**config.mk**
```make
export PLATFORM = ihp-sg13g2
export DESIGN_NAME = add64_pipe_stage
export DESIGN_NICKNAME = d
export VERILOG_FILES = /design/src/rtl/add64_pipe_stage.sv
export SDC_FILE = /design/constraint.sdc
export NUM_CORES = 1
export LEC_CHECK = 0
export BUFFER_PORTS_ARGS = -buffer_cell sg13g2_buf_2
export CAP_MARGIN = 20
export CELL_PAD_IN_SITES_DETAIL_PLACEMENT = 0
export CELL_PAD_IN_SITES_GLOBAL_PLACEMENT = 1
export CORE_MARGIN = 20
export CORE_UTILIZATION = 50
export DETAILED_ROUTE_END_ITERATION = 6
export HOLD_SLACK_MARGIN = 0.15
export PLACE_DENSITY = 0.95
export SYNTH_ARGS = -nofsm -noshare
export SYNTH_HDL_FRONTEND = slang
export SYNTH_HIERARCHICAL = 1
export SYNTH_SLANG_ARGS = --single-unit
export TNS_END_PERCENT = 10
```
**constraint.sdc**
```tcl
create_clock -name clk -period 9.16 [get_ports clk]
set_input_delay 2.748 -clock clk [delete_from_list [all_inputs] [get_ports clk]]
set_output_delay 2.748 -clock clk [all_outputs]
set_load 0.05 [all_outputs]
```
**src/rtl/add64_pipe_stage.sv**
```systemverilog
// Two-stage valid/ready 64-bit add/sub pipeline: S1 operand register -> cond_sum64 -> S2 result register.
// Adds ADD/SUB/ADC/SBB operand conditioning and an architectural carry register loaded as each op enters S2.

module cond_sum64 (
  input  logic [63:0] a,
  input  logic [63:0] b,
  input  logic        cin,
  output logic [63:0] sum,
  output logic        cout
);
  logic [16:0] blk_c0 [4];
  logic [16:0] blk_c1 [4];
  logic [4:0]  c;

  // Each 16-bit block precomputes both carry-in outcomes; the incoming carry picks one.
  always_comb begin
    c    = '0;
    c[0] = cin;
    sum  = '0;
    for (int unsigned i = 0; i < 4; i++) begin
      blk_c0[i]          = {1'b0, a[i*16 +: 16]} + {1'b0, b[i*16 +: 16]};
      blk_c1[i]          = {1'b0, a[i*16 +: 16]} + {1'b0, b[i*16 +: 16]} + 17'd1;
      sum[i*16 +: 16]    = c[i] ? blk_c1[i][15:0] : blk_c0[i][15:0];
      c[i+1]             = c[i] ? blk_c1[i][16]   : blk_c0[i][16];
    end
    cout = c[4];
  end
endmodule

module add64_pipe_stage #(
  parameter logic        CF_RST_VAL = 1'b0,
  parameter int unsigned TAG_W      = 4
) (
  input  logic             clk,
  input  logic             rst,
  input  logic             flush,
  input  logic             in_valid,
  output logic             in_ready,
  input  logic [1:0]       in_op,
  input  logic [63:0]      in_a,
  input  logic [63:0]      in_b,
  input  logic [TAG_W-1:0] in_tag,
  output logic             out_valid,
  input  logic             out_ready,
  output logic [63:0]      out_sum,
  output logic             out_cf,
  output logic             out_of,
  output logic             out_zf,
  output logic             out_sf,
  output logic [TAG_W-1:0] out_tag,
  output logic             cf_q
);
  typedef enum logic [1:0] {
    OP_ADD = 2'b00,
    OP_SUB = 2'b01,
    OP_ADC = 2'b10,
    OP_SBB = 2'b11
  } op_e;

  logic             s1_valid_q, s1_valid_d;
  op_e              s1_op_q, s1_op_d;
  logic [63:0]      s1_a_q, s1_a_d;
  logic [63:0]      s1_b_q, s1_b_d;
  logic [TAG_W-1:0] s1_tag_q, s1_tag_d;

  logic             s2_valid_q, s2_valid_d;
  logic [63:0]      s2_sum_q, s2_sum_d;
  logic             s2_cf_q, s2_cf_d;
  logic             s2_of_q, s2_of_d;
  logic             s2_zf_q, s2_zf_d;
  logic             s2_sf_q, s2_sf_d;
  logic [TAG_W-1:0] s2_tag_q, s2_tag_d;
  logic             cf_d;

  logic        s2_free, s1_adv, accept;
  logic [63:0] bx, sum;
  logic        cin, cout, cf_flag, of_flag;

  always_comb begin
    s2_free  = !s2_valid_q | out_ready;
    s1_adv   = s1_valid_q & s2_free & !flush;
    in_ready = !flush & (!s1_valid_q | s2_free);
    accept   = in_valid & in_ready;
  end

  // SUB/SBB invert B; SBB carries in the complement of the stored borrow.
  always_comb begin
    bx  = s1_op_q[0] ? ~s1_b_q : s1_b_q;
    cin = 1'b0;
    unique case (s1_op_q)
      OP_ADD: cin = 1'b0;
      OP_SUB: cin = 1'b1;
      OP_ADC: cin = cf_q;
      OP_SBB: cin = ~cf_q;
      default: cin = 1'b0;
    endcase
  end

  cond_sum64 u_sum (
    .a    (s1_a_q),
    .b    (bx),
    .cin  (cin),
    .sum  (sum),
    .cout (cout)
  );

  always_comb begin
    cf_flag = s1_op_q[0] ? ~cout : cout;
    of_flag = (s1_a_q[63] == bx[63]) & (sum[63] != s1_a_q[63]);
  end

  always_comb begin
    s1_valid_d = s1_valid_q;
    s1_op_d    = s1_op_q;
    s1_a_d     = s1_a_q;
    s1_b_d     = s1_b_q;
    s1_tag_d   = s1_tag_q;
    s2_valid_d = s2_valid_q;
    s2_sum_d   = s2_sum_q;
    s2_cf_d    = s2_cf_q;
    s2_of_d    = s2_of_q;
    s2_zf_d    = s2_zf_q;
    s2_sf_d    = s2_sf_q;
    s2_tag_d   = s2_tag_q;
    cf_d       = cf_q;
    if (flush) begin
      s1_valid_d = 1'b0;
      s2_valid_d = 1'b0;
    end else begin
      if (s1_adv) begin
        s2_valid_d = 1'b1;
        s2_sum_d   = sum;
        s2_cf_d    = cf_flag;
        s2_of_d    = of_flag;
        s2_zf_d    = ~|sum;
        s2_sf_d    = sum[63];
        s2_tag_d   = s1_tag_q;
        cf_d       = cf_flag;
      end else if (out_ready) begin
        s2_valid_d = 1'b0;
      end
      if (accept) begin
        s1_valid_d = 1'b1;
        s1_op_d    = op_e'(in_op);
        s1_a_d     = in_a;
        s1_b_d     = in_b;
        s1_tag_d   = in_tag;
      end else if (s1_adv) begin
        s1_valid_d = 1'b0;
      end
    end
  end

  always_ff @(posedge clk) begin
    if (rst) begin
      s1_valid_q <= 1'b0;
      s1_op_q    <= OP_ADD;
      s1_a_q     <= '0;
      s1_b_q     <= '0;
      s1_tag_q   <= '0;
      s2_valid_q <= 1'b0;
      s2_sum_q   <= '0;
      s2_cf_q    <= 1'b0;
      s2_of_q    <= 1'b0;
      s2_zf_q    <= 1'b0;
      s2_sf_q    <= 1'b0;
      s2_tag_q   <= '0;
      cf_q       <= CF_RST_VAL;
    end else begin
      s1_valid_q <= s1_valid_d;
      s1_op_q    <= s1_op_d;
      s1_a_q     <= s1_a_d;
      s1_b_q     <= s1_b_d;
      s1_tag_q   <= s1_tag_d;
      s2_valid_q <= s2_valid_d;
      s2_sum_q   <= s2_sum_d;
      s2_cf_q    <= s2_cf_d;
      s2_of_q    <= s2_of_d;
      s2_zf_q    <= s2_zf_d;
      s2_sf_q    <= s2_sf_d;
      s2_tag_q   <= s2_tag_d;
      cf_q       <= cf_d;
    end
  end

  assign out_valid = s2_valid_q;
  assign out_sum   = s2_sum_q;
  assign out_cf    = s2_cf_q;
  assign out_of    = s2_of_q;
  assign out_zf    = s2_zf_q;
  assign out_sf    = s2_sf_q;
  assign out_tag   = s2_tag_q;
endmodule

```
==> flow_summary.json, run 1 <==
{
  "synth_compound_area_frac": 0.150,
  "die-area_sq_um": 72700,
  "synth_area_per_cell_sq_um": 14.7,
  "slew_headroom": 0.773,
  "ios": 214,
  "fin_skew_ns": 0.00902,
  "path_clk_slew_ns": 0.03,
  "yosys.cell_types.count": 36,
  "wl_metal4_um": 1480,
  "status": "finished clean",
  "port_buffers": 213,
  "drv_cap": 0,
  "dieWidth_um": 270,
  "post_cts_resized": 0,
  "crit_fanout": 3,
  "yosysWarnings": 4,
  "rsz0062_at_grt": "false",
  "wl_metal2_um": 30700,
  "synthMuxAreaShare": 0.00826,
  "core-area_sq_um": 51900,
  "powerDensity_nw_per_um2": 76.3,
  "synth_comb_area_leader": "simple AND/OR/NAND/NOR gates",
  "drt-total-wl_um": 55100,
  "numCtsBuffers": 31,
  "grt_overflow_total": 0,
  "clockRootBuffer": "buf_8",
  "grt_pass1_vias": 12791,
  "wl_metal3_um": 22900,
  "wl_per_cell_um": 24.8,
  "fin_nets": 2361,
  "hold_class": "reg -> reg",
  "cts_setup_buffers": 0,
  "min_period_ns": 6.06,
  "worst-endpoint-required_ns": 6.41,
  "cp.arrival_ns": 3.31,
  "first_pass_iters": 5,
  "numClockSinks": 207,
  "ys.flop_type": "dfrbpq_1",
  "clock_latency_ns": 0.31,
  "grt_max_degree": 9,
  "ant_nets": 0,
  "taps": 0,
  "critPathCaptureType": "output pin",
  "period_share": 0.661,
  "place.detailed.hpwl_um": 45900,
  "drv_fanout": 0,
  "postSynthCellCount": 1798,
  "drv_slew": 0,
  "via_count": 12791,
  "grt_first_pass_wirelength_um": 85200,
  "vias_per_cell": 5.75,
  "criticalPathCategory": "in -> out",
  "ir_drop_mv": 2.12,
  "finalSetupViolations": 0,
  "fin_tns_setup_ns": 0,
  "synthToLayoutAreaGrowth_pct": 14.4,
  "fmax_ghz": 0.165,
  "ctsHtreeMaxLevel": 2,
  "start_kind": "input pin",
  "initial_core_util": 0.507,
  "diodes": 0,
  "grt.total_usage": 0.0973,
  "dieHeight_um": 270,
  "drc": 0,
  "cts-hold-fix-buffers": 0,
  "drt-initial-drc-count": 658,
  "fillers": 2880,
  "place_congestion": 0.528,
  "ys_seq_area_frac": 0.385,
  "synth-seq-cells": 207,
  "worst_hold_slack_ns": 0.292,
  "cts_tree": "built",
  "worst-slew-pin-transition_ns": 0.570,
  "netlist_area_sq_um": 26300,
  "num_rows": 60,
  "max-clock-path-buffers": 3,
  "synthXorXnorAreaFrac": 0.121,
  "antenna_found_initial": 0,
  "synthSimpleGateAreaFrac": 0.258,
  "hold_viol": 0,
  "p_leak_nw": 1500,
  "drive_gt1_frac": 0.168
}
-- where the power goes --
part / internal (mW) / total [mW] / switching (mW)
Combinational: 0.101 / 0.266 / 0.165
Sequential: 1.26 / 1.28 / 0.0197
Clock: 0.482 / 0.753 / 0.270
-- Yosys cell counts (all sizes together), types with 12 or more instances --
library cell,instances,area share
xnor2,104,0.057
or2,31,0.011
or3,15,0.0072
dfrbpq,207,0.38
a22oi,18,0.0074
nand3,29,0.010
a21oi,250,0.099
and2,24,0.0083
nand2,479,0.14
nand2b,19,0.0067
nor2,88,0.024
a221oi,15,0.0083
nand4,25,0.010
buf,137,0.069
mux2,12,0.0083
o21ai,72,0.025
xor2,116,0.064
a21o,22,0.011
nor3,33,0.012
nor4,26,0.012
inv,38,0.0079
-- stage by stage --
stage,worst slack [ns],utilization,cell area (sq um),cells,power [mW]
after floorplan,3.34,-,27800,2004,1.49
after global placement,3.09,0.554,28700,2189,1.54
after detailed placement,3.10,0.554,28700,2189,1.55
after CTS,3.10,0.580,30100,2223,2.30
after global routing,3.07,0.580,30100,2223,2.37
final,3.10,0.580,30100,2223,2.30
-- path summary, 6_finish.rpt --
kind	from	to	slack [ns]	depth (start not counted)
max	out_ready	in_ready	3.10	4
min	s1_tag_q[0]$_SDFFE_PP0P_	out_tag[0]$_SDFFE_PP0P_	0.29	2
max reg2reg	s1_op_q[0]$_SDFFE_PP0P_	out_zf$_SDFFE_PP0P_	4.26	26
min reg2reg	s1_tag_q[0]$_SDFFE_PP0P_	out_tag[0]$_SDFFE_PP0P_	0.29	2
-- area by class of cell --
| type | instances | area [sq um] | share of cell area |
|---|---|---|---|
| Sequential cell | 207 | 10100 | 0.336 |
| Inverter | 38 | 207 | 0.00686 |
| Tie cell | 207 | 1500 | 0.0498 |
| Clock buffer | 33 | 1390 | 0.0460 |
| Clock inverter | 1 | 5.44 | 0.000181 |
| Multi-Input combinational cell | 1415 | 14200 | 0.470 |
| Timing Repair Buffer | 322 | 2720 | 0.0904 |
-- cell families (layout without fill, tap and decap cells) --
logic type / Yosys count / count (layout)
buf+inv: 175 / 394
flops: 207 / 207
xor+xnor: 220 / 220
simple gates: 806 / 806
other cells: 1 / 207
compound gates: 377 / 377
mux: 12 / 12
-- critical path, cell delays in order --
cell and delay, ns:
buf_2 0.06, nand3b_1 0.14, and2_1 0.19, buf_2 0.17
-- placed cells by master, fill, tap and decap left out, drive strengths merged, types with 25 or more instances in the layout --
cell type / synthesis / routed
nor2: 88 / 88
tiehi: 1 / 207
or2: 31 / 31
inv: 38 / 39
dfrbpq: 207 / 207
o21ai: 72 / 72
nand2: 479 / 479
a21oi: 250 / 250
nand3: 29 / 29
xor2: 116 / 116
buf: 137 / 355
nand4: 25 / 25
nor3: 33 / 33
nor4: 26 / 26
xnor2: 104 / 104
-- state kept, by name, summed over array words and instances, names as in the netlist --
signal      cells
out_sum        64
out_of          1
out_zf          1
out_valid       1
out_cf          1
s1_valid_q      1
out_tag         4
s1_a_q         64
s1_op_q         2
s1_b_q         64
s1_tag_q        4
-- metal layers --
layer,GRT usage,share of wire
Metal5,0,0
Metal4,0.000772,0.027
Metal3,0.146,0.42
Metal2,0.255,0.56
Note: power is estimated with default switching activity, not from simulation.
==> inputs of run 2 (changes only) <==
--- a/config.mk
+++ b/config.mk
@@ -10,10 +10,10 @@
 export CELL_PAD_IN_SITES_DETAIL_PLACEMENT = 0
 export CELL_PAD_IN_SITES_GLOBAL_PLACEMENT = 1
 export CORE_MARGIN = 20
-export CORE_UTILIZATION = 50
+export CORE_UTILIZATION = 47
 export DETAILED_ROUTE_END_ITERATION = 6
 export HOLD_SLACK_MARGIN = 0.15
-export PLACE_DENSITY = 0.95
+export PLACE_DENSITY = 0.91
 export SYNTH_ARGS = -nofsm -noshare
 export SYNTH_HDL_FRONTEND = slang
 export SYNTH_HIERARCHICAL = 1
==> constraint.sdc (replaced) <==
create_clock -name clk -period 6.3 [get_ports clk]
set_input_delay 1.89 -clock clk [delete_from_list [all_inputs] [get_ports clk]]
set_output_delay 1.89 -clock clk [all_outputs]
set_load 0.05 [all_outputs]
==> run 2 against run 1 <==
Net effect:
- register-to-register slack worse by 2.9 ns
- total power up 45%
- count of clock-buffer cells in the layout unchanged
- via count down 0.76%
- largest power group unchanged
- critical path depth up 22
- critical endpoint is now out_zf$_SDFFE_PP0P_
- sequential cell count unchanged
- sequential share of layout area about the same
- clock skew down 0.00055 ns
- non-clock buffer count up 4
- worst setup slack worse by 1.7 ns
==> flow_summary.json, run 2 (synthesis results as in run 1) <==
{
  "taps": 0,
  "fillers": 3138,
  "post_cts_resized": 0,
  "crit_fanout": 8,
  "grt.total_usage": 0.0924,
  "cts-hold-fix-buffers": 0,
  "instances_no_fill": 2227,
  "max-clock-path-buffers": 3,
  "antenna_found_initial": 0,
  "die-area_sq_um": 76600,
  "drive_gt1_frac": 0.168,
  "dieWidth_um": 277,
  "drt-total-wl_um": 55400,
  "place.detailed.hpwl_um": 46400,
  "drt-initial-drc-count": 576,
  "path_buf_inv": 5,
  "start_kind": "register",
  "first_pass_iters": 4,
  "mostFrequentLayoutCell": "nand2_1",
  "period_share": 0.779,
  "cts_tree": "built",
  "initial_core_util": 0.484,
  "cts_setup_buffers": 0,
  "grt_max_degree": 9,
  "ant_nets": 0,
  "total_power_mw": 3.34,
  "cp_top_family": "simple AND/OR/NAND/NOR gates",
  "path_clk_slew_ns": 0.03,
  "grt_first_pass_wirelength_um": 86000,
  "worst-endpoint-required_ns": 6.48,
  "dieHeight_um": 277,
  "p_leak_nw": 1650,
  "hold_viol": 0,
  "numCtsBuffers": 31,
  "min_period_ns": 4.91,
  "criticalPathCategory": "reg -> reg",
  "crit_slowest_cell": "xor2_1",
  "finalSetupViolations": 0,
  "ctsHtreeMaxLevel": 2,
  "drv_cap": 0,
  "core-area_sq_um": 54500,
  "clock_latency_ns": 0.31,
  "fmax_ghz": 0.204,
  "ios": 214,
  "powerDensity_nw_per_um2": 111,
  "ir_drop_mv": 3.37,
  "grt_pass1_vias": 13121,
  "critPathMaxStageDelay_ns": 0.31,
  "diodes": 0,
  "fin_skew_ns": 0.00847,
  "wl_per_cell_um": 24.9,
  "cp.depth": 26,
  "placed_cells": 2193,
  "drc": 0,
  "critPathCaptureType": "register",
  "place_ws_ns": 1.44,
  "worst-slew-pin-transition_ns": 0.532,
  "reg2regPathDepth": 26,
  "cp.arrival_ns": 5.09,
  "hold_class": "reg -> reg",
  "finalWorstSetupSlack_ns": 1.39,
  "port_buffers": 213,
  "most-common-layout-cells": "419 x nand2_1, 213 x buf_2, 207 x dfrbpq_1, 207 x tiehi, 187 x a21oi_1",
  "clockRootBuffer": "buf_8",
  "whs_path_depth": 2,
  "status": "finished clean",
  "numClockSinks": 207,
  "drv_fanout": 0,
  "vias_per_cell": 5.70,
  "grt_overflow_total": 0,
  "cp_common_cell": "buf_1",
  "synthToLayoutAreaGrowth_pct": 14.5,
  "place_congestion": 0.536,
  "num_rows": 61,
  "via_count": 12694,
  "slew_headroom": 0.788,
  "fin_tns_setup_ns": 0,
  "rsz0062_at_grt": "false",
  "drv_slew": 0,
  "fin_nets": 2365
}
[run 2: cell types whose count changed in the layout (fill, tap and decap cells not counted)]
cell / delta
buf_1: +4
[run 2: area by class of cell]
| class | instances | area, sq um | area share |
|---|---|---|---|
| flip-flops and latches | 207 | 10100 | 0.336 |
| multi-input cells | 1415 | 14200 | 0.470 |
| inverters | 38 | 207 | 0.00686 |
| tie cells | 207 | 1500 | 0.0498 |
| clock buffers | 33 | 1390 | 0.0460 |
| repair buffers | 326 | 2750 | 0.0912 |
| clock inverters | 1 | 5.44 | 0.000180 |
[run 2: path summary, 6_finish.rpt]
check / end / from / slack, ns
worst max register to register: out_zf$_SDFFE_PP0P_ / s1_op_q[0]$_SDFFE_PP0P_ / 1.39
worst max-delay path: out_zf$_SDFFE_PP0P_ / s1_op_q[0]$_SDFFE_PP0P_ / 1.39
worst min-delay path: out_tag[2]$_SDFFE_PP0P_ / s1_tag_q[2]$_SDFFE_PP0P_ / 0.29
worst min register to register: out_tag[2]$_SDFFE_PP0P_ / s1_tag_q[2]$_SDFFE_PP0P_ / 0.29
[run 2: metal layers]
layer | vias to the layer above | GRT usage | routed length [um]
Metal3 | 184 | 0.147 | 24100
Metal1 | 6768 | - | -
Metal4 | 0 | 0.000280 | 1000
Metal5 | - | 0 | 0
Metal2 | 5742 | 0.230 | 30300
[run 2: where the power goes]
group | internal, mW | switching (mW) | total (mW)
clock | 0.700 | 0.390 | 1.09
combinational | 0.147 | 0.241 | 0.388
sequential | 1.83 | 0.0292 | 1.86
total | 2.68 | 0.659 | 3.34
[run 2: tightest hold or removal path, delay by kind of cell, from the launching register on]
kind            cells  cell delay, ns
simple gates        1            0.04
flops               1            0.17
compound gates      1            0.05
[run 2: metrics by stage]
stage               hold WS (ns)  utilization  area [sq um]
detailed placement         0.284        0.528         28800
floorplan                  0.273            -         27800
CTS                        0.291        0.554         30200
finish                     0.294        0.554         30200
global placement           0.278        0.528         28800
global route               0.305        0.554         30200
